$ cat config.mk
export PLATFORM = asap7
export DESIGN_NAME = a2d_sched
export DESIGN_NICKNAME = d
export VERILOG_FILES = /design/src/rtl/sensor_pkg.sv /design/src/rtl/sched_timer.sv /design/src/rtl/a2d_sched.sv
export SDC_FILE = /design/constraint.sdc
export NUM_CORES = 1
export LEC_CHECK = 0
export ABC_AREA = 1
export BUFFER_PORTS_ARGS = -buffer_cell BUFx4_ASAP7_75t_R
export CORE_MARGIN = 1.5
export CORE_UTILIZATION = 30
export CORNER = TC
export CTS_CLUSTER_SIZE = 25
export DETAILED_ROUTE_END_ITERATION = 8
export PLACE_DENSITY = 0.48
export SLEW_MARGIN = 10
export SYNTH_ARGS = -nofsm -noshare
export SYNTH_HDL_FRONTEND = slang
export SYNTH_HIERARCHICAL = 1
export SYNTH_MINIMUM_KEEP_SIZE = 0
export SYNTH_SLANG_ARGS = --single-unit
$ cat constraint.sdc
# times in ps, capacitances in fF
create_clock -name clk -period 311 [get_ports clk]
set_input_delay 46.65 -clock clk [delete_from_list [all_inputs] [get_ports clk]]
set_output_delay 46.65 -clock clk [all_outputs]
set_load 1 [all_outputs]
$ cat src/rtl/sensor_pkg.sv
// Shared types and constants for the A2D scheduler: channel encodings as seen
// by the SPI A2D interface, scheduler FSM states, default timing constants and
// small helpers for round-robin order and update-strobe bit mapping.
package sensor_pkg;

    // A2D multiplexer codes; channel 2 is not wired to a sensor.
    typedef enum logic [2:0] {
        CH_BATT   = 3'd0,
        CH_CURR   = 3'd1,
        CH_BRAKE  = 3'd3,
        CH_TORQUE = 3'd4
    } channel_t;

    typedef enum logic [1:0] {
        IDLE,
        START,
        WAIT,
        LATCH
    } state_t;

    localparam int DEF_INTERVAL_REAL = 4096;
    localparam int DEF_INTERVAL_FAST = 64;
    localparam int DEF_TIMEOUT       = 1024;
    localparam int RES_W             = 12;

    // Round-robin order: batt -> curr -> brake -> torque -> batt.
    function automatic channel_t next_rr(input channel_t ch);
        channel_t nxt;
        unique case (ch)
            CH_BATT:   nxt = CH_CURR;
            CH_CURR:   nxt = CH_BRAKE;
            CH_BRAKE:  nxt = CH_TORQUE;
            CH_TORQUE: nxt = CH_BATT;
            default:   nxt = CH_BATT;
        endcase
        return nxt;
    endfunction

    // Update strobe position, bit order {torque, brake, curr, batt}.
    function automatic logic [3:0] upd_bit(input channel_t ch);
        logic [3:0] bits;
        unique case (ch)
            CH_BATT:   bits = 4'b0001;
            CH_CURR:   bits = 4'b0010;
            CH_BRAKE:  bits = 4'b0100;
            CH_TORQUE: bits = 4'b1000;
            default:   bits = 4'b0000;
        endcase
        return bits;
    endfunction

endpackage : sensor_pkg

$ cat src/rtl/sched_timer.sv
// Free-running sample-interval counter. Counts 0..INTERVAL-1 and wraps,
// raising tick for the single cycle the count sits at its terminal value.
// FAST_SIM picks the short simulation interval instead of the silicon one.
module sched_timer
    import sensor_pkg::*;
#(
    parameter int FAST_SIM      = 1,
    parameter int INTERVAL_REAL = DEF_INTERVAL_REAL,
    parameter int INTERVAL_FAST = DEF_INTERVAL_FAST
) (
    input  logic clk,
    input  logic rst_n,
    output logic tick
);

    localparam int INTERVAL = (FAST_SIM != 0) ? INTERVAL_FAST : INTERVAL_REAL;
    localparam int CNT_W    = (INTERVAL > 1) ? $clog2(INTERVAL) : 1;
    localparam logic [CNT_W-1:0] TERM = CNT_W'(INTERVAL - 1);

    logic [CNT_W-1:0] cnt;

    assign tick = (cnt == TERM);

    // Interval counter with wrap at the terminal count.
    // NOTE: sequential state uses <= so every flop samples pre-edge values,
    // independent of block ordering in the simulator.
    always_ff @(posedge clk or negedge rst_n) begin
        if (!rst_n)
            cnt <= '0;
        else if (tick)
            cnt <= '0;
        else
            cnt <= cnt + 1'b1;
    end

endmodule : sched_timer

$ cat src/rtl/a2d_sched.sv
// Shares the single SPI A2D converter among battery, current, brake and
// torque conditioning. Channels are sampled round-robin once per interval
// tick; a cadence rising edge forces an out-of-order torque sample so torque
// is captured phase-aligned to the pedal stroke. Latest results are held per
// channel with a one-cycle update strobe; a hung conversion is abandoned
// after TIMEOUT cycles with an err_to pulse.
module a2d_sched
    import sensor_pkg::*;
#(
    parameter int FAST_SIM      = 1,
    parameter int INTERVAL_REAL = DEF_INTERVAL_REAL,
    parameter int INTERVAL_FAST = DEF_INTERVAL_FAST,
    parameter int TIMEOUT       = DEF_TIMEOUT
) (
    input  logic             clk,
    input  logic             rst_n,
    input  logic             cadence_rise,
    input  logic             cnv_cmplt,
    input  logic [RES_W-1:0] res,
    output logic             strt_cnv,
    output logic [2:0]       chnnl,
    output logic [RES_W-1:0] batt,
    output logic [RES_W-1:0] curr,
    output logic [RES_W-1:0] brake,
    output logic [RES_W-1:0] torque,
    output logic [3:0]       upd,
    output logic             err_to
);

    localparam int TO_W = (TIMEOUT > 1) ? $clog2(TIMEOUT) : 1;
    localparam logic [TO_W-1:0] TO_LAST = TO_W'(TIMEOUT - 1);

    state_t         state, state_nxt;
    channel_t       rr_ptr;
    channel_t       sel_ch;
    channel_t       sel_ch_nxt;
    logic           tick;
    logic           pend_tq, pend_tick;
    logic           sel_valid;
    logic           clr_tq, clr_tick;
    logic           to_expire;
    logic           cmplt_ok;
    logic [TO_W-1:0] to_cnt;

    sched_timer #(
        .FAST_SIM      (FAST_SIM),
        .INTERVAL_REAL (INTERVAL_REAL),
        .INTERVAL_FAST (INTERVAL_FAST)
    ) u_timer (
        .clk   (clk),
        .rst_n (rst_n),
        .tick  (tick)
    );

    // Arbitration: torque requests win; a scheduled torque slot and a pending
    // cadence request are both satisfied by one conversion.
    // NOTE: every always_comb output gets a default first so no path can
    // leave it unassigned and infer a latch.
    always_comb begin
        sel_valid  = 1'b0;
        clr_tq     = 1'b0;
        clr_tick   = 1'b0;
        sel_ch_nxt = rr_ptr;
        if (state == IDLE && (pend_tq || pend_tick)) begin
            sel_valid = 1'b1;
            if (pend_tq) begin
                sel_ch_nxt = CH_TORQUE;
                clr_tq     = 1'b1;
                clr_tick   = pend_tick && (rr_ptr == CH_TORQUE);
            end else begin
                sel_ch_nxt = rr_ptr;
                clr_tick   = 1'b1;
            end
        end
    end

    assign cmplt_ok  = (state == WAIT) && cnv_cmplt;
    assign to_expire = (state == WAIT) && !cnv_cmplt && (to_cnt == TO_LAST);

    // FSM state register.
    always_ff @(posedge clk or negedge rst_n) begin
        if (!rst_n)
            state <= IDLE;
        else
            state <= state_nxt;
    end

    // FSM next-state logic.
    always_comb begin
        state_nxt = state;
        unique case (state)
            IDLE:    if (sel_valid) state_nxt = START;
            START:   state_nxt = WAIT;
            WAIT: begin
                if (cnv_cmplt)      state_nxt = LATCH;
                else if (to_expire) state_nxt = IDLE;
            end
            LATCH:   state_nxt = IDLE;
            default: state_nxt = IDLE;
        endcase
    end

    // FSM outputs: the conversion request is a single START-state cycle.
    always_comb begin
        strt_cnv = (state == START);
    end

    // Request flags; a new request wins over a same-cycle clear so no event
    // is lost while the previous one is being consumed.
    always_ff @(posedge clk or negedge rst_n) begin
        if (!rst_n) begin
            pend_tq   <= 1'b0;
            pend_tick <= 1'b0;
        end else begin
            pend_tq   <= cadence_rise || (pend_tq && !clr_tq);
            pend_tick <= tick || (pend_tick && !clr_tick);
        end
    end

    // Round-robin pointer and the channel select held from START to LATCH.
    always_ff @(posedge clk or negedge rst_n) begin
        if (!rst_n) begin
            rr_ptr <= CH_BATT;
            sel_ch <= CH_BATT;
        end else begin
            if (clr_tick)
                rr_ptr <= next_rr(rr_ptr);
            if (sel_valid)
                sel_ch <= sel_ch_nxt;
        end
    end

    assign chnnl = sel_ch;

    // WAIT-state timeout counter, parked at zero outside WAIT.
    always_ff @(posedge clk or negedge rst_n) begin
        if (!rst_n)
            to_cnt <= '0;
        else if (state == WAIT)
            to_cnt <= to_cnt + 1'b1;
        else
            to_cnt <= '0;
    end

    // Result registers, captured while res is valid so they are visible in
    // LATCH alongside the matching update strobe.
    // NOTE: the sample registers are deliberately reset; downstream logic
    // reads them directly and must never see stale or X data after reset.
    always_ff @(posedge clk or negedge rst_n) begin
        if (!rst_n) begin
            batt   <= '0;
            curr   <= '0;
            brake  <= '0;
            torque <= '0;
        end else if (cmplt_ok) begin
            unique case (sel_ch)
                CH_BATT:   batt   <= res;
                CH_CURR:   curr   <= res;
                CH_BRAKE:  brake  <= res;
                CH_TORQUE: torque <= res;
                default: ;
            endcase
        end
    end

    // One-cycle update and timeout strobes.
    always_ff @(posedge clk or negedge rst_n) begin
        if (!rst_n) begin
            upd    <= 4'b0000;
            err_to <= 1'b0;
        end else begin
            upd    <= cmplt_ok ? upd_bit(sel_ch) : 4'b0000;
            err_to <= to_expire;
        end
    end

endmodule : a2d_sched

==> results of run 1 <==
per-stage QoR:
step | total power (uW) | cells | worst slack [ps]
floorplan | 630 | 422 | 70.9
global placement | 751 | 581 | 50.9
detailed placement | 752 | 581 | 47.7
CTS | 939 | 595 | 43.7
global route | 967 | 595 | 32.9
finish | 927 | 595 | 42.2
layout by cell type, fill, tap and decap left out, drive strengths merged:
master     netlist  routed
BUF             10      87
DFFASRHQN       79      79
TIEHI            2      79
INV             74      74
NOR2            67      67
AO21            55      55
NAND2           16      16
OR3              7       7
AND3             7       7
OAI21            5       5
XOR2             5       5
AOI21            4       4
OR2              3       3
NOR3             2       2
OA21             2       2
AND2             2       2
AO32             2       2
OR4              1       1
AND4             1       1
NAND3            1       1
routing by layer:
metal  up-vias  GRT usage  wire length (um)
M1        1263          -                 -
M7           -          0                 0
M5           0     0.0183                39
M2        1804      0.114               454
M4          46     0.0176                60
M3         121     0.0859               437
M6           0          0                 0
power groups by stage:
stage / clock, uW / combinational, uW / sequential (uW)
2_1_floorplan: 0 / 235 / 395
3_3_place_gp: 0 / 348 / 403
3_5_place_dp: 0 / 350 / 402
4_1_cts: 193 / 351 / 394
5_1_grt: 202 / 366 / 398
6_report: 187 / 346 / 393
state kept, by name (all words and copies together) (netlist names):
name	flops
batt	12
brake	12
curr	12
torque	12
to_cnt	10
u_timer/cnt	6
upd	4
chnnl	3
rr_ptr	3
state	2
err_to	1
pend_tick	1
pend_tq	1
worst register-to-register path, stage delays in order (launching register included):
cell and delay (ps):
DFFASRHQNx1 81, INVx3 19, NOR2x2 15, NAND2x2 28, NOR2x2 59, NOR2x1 30, AO21x2 22
logic make-up (layout without fill, tap and decap cells):
| group | Yosys count | after routing | synth area share |
|---|---|---|---|
| and+or+nand+nor | 107 | 107 | 0.195 |
| buffers and inverters | 84 | 161 | 0.0885 |
| DFF | 79 | 79 | 0.572 |
| AOI/OAI and AO/OA | 68 | 68 | 0.128 |
| xor gates and xnor gates | 5 | 5 | 0.0156 |
| other | 2 | 79 | 0.00167 |
layout make-up:
cell class              instances  area (um2)  area share
clock buffers                  14        1.62      0.0244
inverters                      74        3.31      0.0499
multi-input cells             180        17.7       0.267
flip-flops and latches         79        29.9       0.452
well taps                      96        2.80      0.0422
tie cells                      79        3.46      0.0521
repair buffers                 73        7.44       0.112
Yosys cell counts (all sizes together) (3+ instances only):
master      n  share of area
AND3        7          0.012
AO21       55           0.10
AOI21       4         0.0089
BUF        10          0.025
DFFASRHQN  79           0.57
INV        74          0.063
NAND2      16          0.028
NOR2       67           0.12
OAI21       5          0.011
OR2         3         0.0050
OR3         7          0.012
XOR2        5          0.016
worst max path at each step:
stage	startpoint	end
3_5_place_dp	state[0]	brake[10]
4_1_cts	state[1]	strt_cnv
3_3_place_gp	state[0]	batt[11]
2_1_floorplan	state[0]	batt[10]
6_report	state[0]	brake[10]
5_1_grt	state[0]	batt[6]
==> metrics.md, run 1 <==
| Metric | Value |
|---|---|
| Status | `complete, no violations` |
| Grt ovf | `0` |
| Worst hold margin | `8.48 ps` |
| Synth async-reset ratio | `1.00` |
| Clk Latency, worst-skew pair | `approximately 62 ps` |
| Postcts setup bufs | `0` |
| Cell family with most CP delay | `simple AND/OR/NAND/NOR gates` |
| Detail Route Antenna Nets | `0` |
| #FFs+latches synth | `79` |
| Worst-margin pin slew | `198 ps` |
| Minimum clock period | `269 ps` |
| Total GRT Usage | `0.0479` |
| Cell area after placement | `64.7 um2` |
| # H-tree levels | `3` |
| # IOs | `73` |
| Fin area | `66.3 um2` |
| Fraction of power spent switching nets | `0.326` |
| Post-layout util | `0.388` |
| Top FF cell, synth | `DFFASRHQNx1` |
| Internal reg-to-reg setup slack | `42 ps` |
| Combinational Power Share | `0.373` |
| Hold wc startpoint | `cadence_rise` |
| Die X | `16.2 um` |
| Count of different cell masters after synthesis | `28` |
| # fillers | `873` |
| DR iter-0 viols | `43` |
| Worst clock skew | `approximately 3.8 ps` |
| Period utilisation layout | `0.864` |
| Max_slew headroom | `0.382` |
| Post-Syn Area per Cell | `0.152 um2` |
| CP max stage cell | `DFFASRHQNx1` |
| WP data required | `356 ps` |
| WL per Instance | `1.67 um` |
| CP Buf/Inv Count | `1` |
| Crit path capture type | `register` |
| Sequential area share after synthesis | `0.572` |
| Area of the core | `171 um2` |
| Layout area overhead | `26.5%` |
| Pint | `approximately 620 uW` |
| FF-to-FF End | `brake[10]` |
| RSZ-0062 raised after global routing | `no` |
| Crit path cell chain | `INVx3 > NOR2x2 > NAND2x2 > NOR2x2 > NOR2x1 > AO21x2` |
| Via Count | `between 3000 and 4000` |
| Row count | `48` |
| Final hold viol count | `0` |
| First-pass GRT wire length | `1610 um` |
| DP HPWL | `around 700 um` |
| CTS Hold Buffers Added | `0` |
| Clk network pwr share | `0.202` |
| Max Slew Vio Count | `0` |
| Cell Pwr Density | `14000 nW/um2` |
| Die area | `263 um2` |
| Vias in the first global route | `3134` |
| Arrival time worst endpoint | `314 ps` |
| WHS Path Cells | `2` |
| Pre-Repair DR Iteration Count | `4` |
| Highest cell delay on the worst timing path | `approximately 80 ps` |
| Vias per inst | `5.44` |
| Share of post-route cells with drive strength above 1 | `0.279` |
| DRC Markers | `0` |
| Final net count | `512` |
| CTS Sinks | `between 70 and 80` |
| WHS Endpoint | `pend_tq` |
| GP Congestion | `between 0.5 and 0.6` |
| Clock root cell | `BUFx4` |
| Cell count of the worst reg-to-reg path | `6` |
| Mapped Cells | `345` |
| FMAX | `3720 MHz` |
| CTS tree | `built` |
| Hold crit path type | `in2reg` |
| Part of the power in registers | `0.424` |
| Clk slew on worst S/H paths | `23 ps` |
| Final setup fails | `0` |
| I/O Buffers | `between 70 and 80` |
| TNS Setup | `0 ps` |
| Largest net degree at the start of global routing | `80` |
| Crit-path most repeated cell | `NOR2x2` |
| DIE HEIGHT | `16.2 um` |
| Maximum vdd drop | `2680 uV` |
| Startpoint Class | `register` |
| Ant. Diodes | `0` |
| Static leakage | `0.0484 uW` |
| Syn. warnings | `33` |
| CTS buffer count | `9` |
| Starting Density | `0.307` |
| Drt total wl | `991 um` |
| Worst setup path class | `reg2reg` |
| CP max FO | `25` |
| PostCTS Resize Cnt | `0` |
| Synth Cell Area | `52.4 um2` |
| Reported max-cap violation count | `0` |
| RR Startpoint | `state[0]` |
| P_sw | `between 300 and 400 uW` |
| CP Depth | `6` |
| Clock buffer depth | `2` |
(Power assumes the default switching activity.)
==> run 2: changes to the inputs <==
--- a/config.mk
+++ b/config.mk
@@ -7,15 +7,13 @@
 export LEC_CHECK = 0
 export ABC_AREA = 1
 export BUFFER_PORTS_ARGS = -buffer_cell BUFx4_ASAP7_75t_R
-export CORE_MARGIN = 1.5
 export CORE_UTILIZATION = 30
 export CORNER = TC
+export CTS_BUF_LIST = BUFx4_ASAP7_75t_R BUFx8_ASAP7_75t_R
 export CTS_CLUSTER_SIZE = 25
 export DETAILED_ROUTE_END_ITERATION = 8
 export PLACE_DENSITY = 0.48
 export SLEW_MARGIN = 10
 export SYNTH_ARGS = -nofsm -noshare
 export SYNTH_HDL_FRONTEND = slang
-export SYNTH_HIERARCHICAL = 1
-export SYNTH_MINIMUM_KEEP_SIZE = 0
 export SYNTH_SLANG_ARGS = --single-unit
==> run 2 against run 1 <==
Against the previous run:
- first-iteration DRC count rose by 110%
- utilization fell by 0.40 points
- non-clock buffer count decreased by 1
- critical path depth stayed put
- sequential share of layout area increased by 0.47 points
- sequential cell count did not move
- worst setup slack worse by 15 ps
- clock-buffer cell count fell by 4
- global-route usage is 0.54 points higher
- synthesized cell count decreased by 0.29%
- largest power group unchanged
==> metrics.md, run 2 <==
| Metric | Value |
|---|---|
| PostCTS Resize Cnt | `0` |
| Pint | `just under 600 uW` |
| # fillers | `874` |
| Post-synth top area cell | `DFFASRHQNx1` |
| Clock buffer depth | `2` |
| Most frequent cells after synthesis | `DFFASRHQNx1, INVx1, NOR2x1` |
| Post-Place Cells | `581` |
| # H-tree levels | `3` |
| Top FF cell, synth | `DFFASRHQNx1` |
| FMAX | `between 3000 and 4000 MHz` |
| Worst clock skew | `4.22 ps` |
| Maximum vdd drop | `2600 uV` |
| Share of post-route cells with drive strength above 1 | `0.271` |
| Most common cell after layout, fill and taps aside | `BUFx4` |
| Minimum clock period | `between 200 and 300 ps` |
| Final non-filler cell total | `between 500 and 600` |
| Drt total wl | `958 um` |
| Most frequent cells in the layout | `BUFx4, DFFASRHQNx1, TIEHIx1, INVx1, NOR2x1` |
| Detail Route Antenna Nets | `0` |
| CTS buffer count | `9` |
| Via Count | `3270` |
| Status | `complete, no violations` |
| First-pass GRT wire length | `1550 um` |
| CP startpoint | `state[0]` |
| Part of the power in registers | `0.438` |
| Clk network pwr share | `0.181` |
| CTS Sinks | `between 70 and 80` |
| WL M3 | `just over 400 um` |
| Combinational Power Share | `0.381` |
| Static leakage | `0.0478 uW` |
| Sequential area share after synthesis | `0.571` |
| Arrival time worst endpoint | `between 300 and 400 ps` |
| CTS tree | `built` |
| Die area | `between 200 and 250 um2` |
| M2 Wirelength | `432 um` |
| Final hold viol count | `0` |
| Fraction of power spent switching nets | `0.342` |
| Reported max-cap violation count | `0` |
| Crit-path most repeated cell | `NOR2x2` |
| Vias in the first global route | `3006` |
| Hold wc startpoint | `cadence_rise` |
| RSZ-0062 raised after global routing | `no` |
| Cell family with most CP delay | `simple AND/OR/NAND/NOR gates` |
| WP data required | `~360 ps` |
| Clk Latency, worst-skew pair | `64 ps` |
| Postcts setup bufs | `0` |
| Crit path cell chain | `INVx4 > NOR2x2 > NAND2x2 > NOR2x2 > NOR2x1 > AO21x2` |
| Row count | `48` |
| Largest net degree at the start of global routing | `80` |
| Die X | `15.2 um` |
| Vias per inst | `around 5.5` |
| Pre-Repair DR Iteration Count | `4` |
| P_sw | `308 uW` |
| Highest cell delay on the worst timing path | `approximately 84 ps` |
| DP HPWL | `682 um` |
| Syn. warnings | `1` |
| Top post-synthesis cells by area | `DFFASRHQNx1, NOR2x1, INVx1` |
| I/O Buffers | `72` |
| Count of different cell masters after synthesis | `26` |
| Starting Density | `0.307` |
| Startpoint Class | `register` |
| Mapped Cells | `344` |
| Area of the core | `171 um2` |
| Synth async-reset ratio | `1.00` |
| Top-count cell post-synth | `DFFASRHQNx1` |
| Max_slew headroom | `0.342` |
| Clock root cell | `BUFx4` |
| Max Slew Vio Count | `0` |
| GP Congestion | `0.520` |
| CTS Hold Buffers Added | `0` |
| Hold crit path type | `in2reg` |
| CP Buf/Inv Count | `1` |
| Worst-margin pin slew | `around 210 ps` |
| Synth Cell Area | `52.4 um2` |
| DRC Markers | `0` |
| Post-Syn Area per Cell | `0.152 um2` |
| Clk slew on worst S/H paths | `~22 ps` |
| CP max stage cell | `DFFASRHQNx1` |
| Ant. Diodes | `0` |
| Final setup fails | `0` |
| #FFs+latches synth | `79` |
| RR Startpoint | `state[0]` |
| Crit path capture type | `register` |
| TNS Setup | `0 ps` |
| Cell Pwr Density | `13800 nW/um2` |
| Synth top area share | `0.571` |
| Layout area overhead | `25.1%` |
| WL per Instance | `1.61 um` |
| Worst setup path class | `reg2reg` |
| DR iter-0 viols | `91` |
| Total GRT Usage | `0.0532` |
| Grt ovf | `0` |
| # IOs | `73` |
| DIE HEIGHT | `15.2 um` |
| Final net count | `between 500 and 600` |
| M4 WL | `75 um` |
| Period utilisation layout | `0.911` |
| CP max FO | `25` |
==> run 2: area by class of cell <==
class,instances,area [um2],share of cell area
Multi-Input combinational cell,179,17.4,0.264
Clock buffer,10,1.02,0.0156
Sequential cell,79,29.9,0.456
Tap cell,96,2.80,0.0427
Inverter,76,3.40,0.0518
Clock inverter,4,0.292,0.00444
Tie cell,79,3.46,0.0527
Timing Repair Buffer,72,7.35,0.112
==> run 2: cell families after synthesis <==
group	Yosys count	synth area share
other	1	0.000834
flip-flops	79	0.571
buffers and inverters	85	0.0973
XOR/XNOR	6	0.0183
AO/OA/AOI/OAI	70	0.131
AND/OR/NAND/NOR	103	0.182
==> run 2: path summary, 6_finish.rpt <==
path	endpoint	slack, ps	cells after the start
max	batt[6]	28	6
min	pend_tq	8	2
max reg2reg	batt[6]	28	6
min reg2reg	u_timer.cnt[0]	55	0
max in group asynchronous	to_cnt[9]	240	1
min in group asynchronous	brake[5]	14	1
==> run 2: power groups by stage <==
stage | Sequential, uW | Combinational (uW) | Clock (uW)
final | 395 | 344 | 163
after global routing | 401 | 365 | 177
after CTS | 396 | 349 | 168
after detailed placement | 404 | 347 | 0
after global placement | 404 | 345 | 0
after floorplan | 395 | 239 | 0
==> run 2: metrics by stage <==
stage / worst slack [ps] / total power [uW] / utilization / instance area [um2] / hold slack [ps]
after floorplan: 61.1 / 635 / - / 55.9 / 25.5
after global placement: 37.0 / 749 / 0.377 / 64.3 / 52.3
after detailed placement: 32.1 / 751 / 0.377 / 64.3 / 53.4
after CTS: 29.1 / 913 / 0.384 / 65.6 / 4.44
after global routing: 14.8 / 943 / 0.384 / 65.6 / 2.61
final: 27.5 / 902 / 0.384 / 65.6 / 7.69
==> run 2: per-layer routing <==
layer / part of all wire / vias up / global-route usage
M1: - / 1262 / -
M2: 0.45 / 1816 / 0.131
M3: 0.42 / 149 / 0.0896
M4: 0.078 / 43 / 0.0208
M5: 0.045 / 0 / 0.0236
M6: 0 / 0 / 0
M7: 0 / - / 0
==> run 3: changes to the inputs <==
--- a/config.mk
+++ b/config.mk
@@ -16,4 +16,6 @@
 export SLEW_MARGIN = 10
 export SYNTH_ARGS = -nofsm -noshare
 export SYNTH_HDL_FRONTEND = slang
+export SYNTH_HIERARCHICAL = 1
+export SYNTH_MINIMUM_KEEP_SIZE = 0
 export SYNTH_SLANG_ARGS = --single-unit
==> run 3 against run 2 <==
Against the previous run:
- final area rose by 0.98%
- worst setup slack gained 14 ps
- critical path depth is the same
- clock skew down 0.36 ps
- hold slack gained 2.6 ps
- critical path type unchanged
- largest cell class unchanged
- largest power group unchanged
==> metrics.md, run 3 (synthesis gave the netlist of run 1 again) <==
| Metric | Value |
|---|---|
| Status | `complete, no violations` |
| PostCTS Resize Cnt | `0` |
| Starting Density | `0.307` |
| Post-layout util | `0.388` |
| # IOs | `73` |
| Max_slew headroom | `0.414` |
| Ant. Diodes | `0` |
| WL M3 | `421 um` |
| Highest cell delay on the worst timing path | `82 ps` |
| CTS buffer count | `9` |
| Minimum clock period | `roughly 270 ps` |
| Static leakage | `a little under 0.05 uW` |
| DIE HEIGHT | `15.2 um` |
| Reported max-cap violation count | `0` |
| Grt ovf | `0` |
| Worst setup path class | `reg2reg` |
| Crit path cell chain | `INVx3 > NOR2x2 > NAND2x2 > NOR2x2 > NOR2x1 > AO21x2` |
| Share of post-route cells with drive strength above 1 | `0.283` |
| Die X | `15.2 um` |
| Worst slack, placed | `44.8 ps` |
| GP Congestion | `0.521` |
| CTS Sinks | `between 70 and 80` |
| Worst-margin pin slew | `187 ps` |
| CP max stage cell | `DFFASRHQNx1` |
| Fraction of power spent switching nets | `0.350` |
| Area of the core | `171 um2` |
| DP HPWL | `676 um` |
| Most frequent cells in the layout | `BUFx4, DFFASRHQNx1, TIEHIx1, INVx1, NOR2x1` |
| CTS tree | `built` |
| Internal reg-to-reg setup slack | `around 42 ps` |
| Most common cell after layout, fill and taps aside | `BUFx4` |
| RR Startpoint | `state[0]` |
| Crit path capture type | `register` |
| Cell count of the worst reg-to-reg path | `6` |
| Max Slew Vio Count | `0` |
| Worst clock skew | `3.86 ps` |
| Hold crit path type | `in2reg` |
| Final net count | `just over 500` |
| FF-to-FF End | `curr[8]` |
| I/O Buffers | `approximately 70` |
| Pint | `593 uW` |
| WP data required | `359 ps` |
| Vias in the first global route | `3161` |
| Final setup margin | `41.9 ps` |
| Clock root cell | `BUFx4` |
| WHS Path Cells | `2` |
| Final hold viol count | `0` |
| CP max FO | `25` |
| Pre-Repair DR Iteration Count | `2` |
| Startpoint Class | `register` |
| Total power draw | `912 uW` |
| Total GRT Usage | `0.0536` |
| M2 Wirelength | `429 um` |
| TNS Setup | `0 ps` |
| WL per Instance | `between 1.5 and 2 um` |
| Postcts setup bufs | `0` |
| DRC Markers | `0` |
| Crit path capture | `curr[8]` |
| Largest net degree at the start of global routing | `80` |
| CP startpoint | `state[0]` |
| Top routing layer used | `M5` |
| Clk slew on worst S/H paths | `26 ps` |
| Period utilisation layout | `0.865` |
| Layout area overhead | `26.4%` |
| Clk network pwr share | `0.191` |
| Maximum vdd drop | `2840 uV` |
| Fin area | `66.3 um2` |
| Detail Route Antenna Nets | `0` |
| Drt total wl | `a little under 1000 um` |
| RSZ-0062 raised after global routing | `no` |
| DR iter-0 viols | `67` |
| Final setup fails | `0` |
| M4 WL | `76 um` |
| Cell Pwr Density | `13800 nW/um2` |
| Combinational Power Share | `0.377` |
| CTS Hold Buffers Added | `0` |
| Cell area after placement | `64.7 um2` |
| Clk Latency, worst-skew pair | `64 ps` |
| Vias per inst | `roughly 5.4` |
| FMAX | `approximately 3700 MHz` |
| Die area | `~230 um2` |
| Via Count | `3253` |
| Clock buffer depth | `2` |
| First-pass GRT wire length | `1580 um` |
| Part of the power in registers | `0.432` |
| # fillers | `874` |
| Row count | `48` |
| Crit-path most repeated cell | `NOR2x2` |
| P_sw | `319 uW` |
| Arrival time worst endpoint | `between 300 and 400 ps` |
| # H-tree levels | `3` |
## run 3: cell types whose count changed in the layout (fill, tap and decap cells not counted), sizes merged, moves of 2 or more
cell,before,now
AO21,59,55
NAND2,14,16
OAI21,3,5
AO22,2,0
AO32,0,2
## run 3: layout make-up
type,count,area (um2),share of cell area
timing repair buffer,74,7.51,0.113
clock buffer,9,0.919,0.0139
tie,79,3.46,0.0522
clock inverter,7,0.583,0.00880
tap,96,2.80,0.0423
inverter,74,3.31,0.0500
sequential,79,29.9,0.452
multi-input combinational,180,17.7,0.268
## run 3: metal layers
metal	vias up	global-route usage
M6	0	0
M5	0	0.0213
M2	1779	0.129
M1	1267	-
M3	162	0.0939
M7	-	0
M4	45	0.0211
## run 3: metrics by stage
step | hold WS (ps) | instances
after floorplan | 25.5 | 422
after global placement | 56.3 | 581
after detailed placement | 56.7 | 581
after CTS | 2.04 | 597
after global routing | 4.94 | 598
final | 10.3 | 598
## run 3: power groups by stage
stage | combinational, uW | clock [uW] | sequential, uW
after floorplan | 235 | 0 | 395
after CTS | 349 | 180 | 395
final | 344 | 175 | 394
after global placement | 345 | 0 | 404
after detailed placement | 347 | 0 | 403
after global routing | 366 | 189 | 399
## run 3: how the worst min path moves through the flow
stage	from	end	slack (ps)
2_1_floorplan	rst_n	batt[0]	25
3_3_place_gp	u_timer/cnt[0]	u_timer/cnt[0]	56
3_5_place_dp	u_timer/cnt[0]	u_timer/cnt[0]	57
4_1_cts	cadence_rise	pend_tq	2
5_1_grt	res[1]	curr[1]	5
6_report	res[4]	batt[4]	10
## run 3: worst max-delay path: cells and delay by family, from the launching register on
kind,cells,cell delay (ps)
DFF,1,82
and+or+nand+nor,4,121
AOI/OAI and AO/OA,1,21
buffers and inverters,1,19
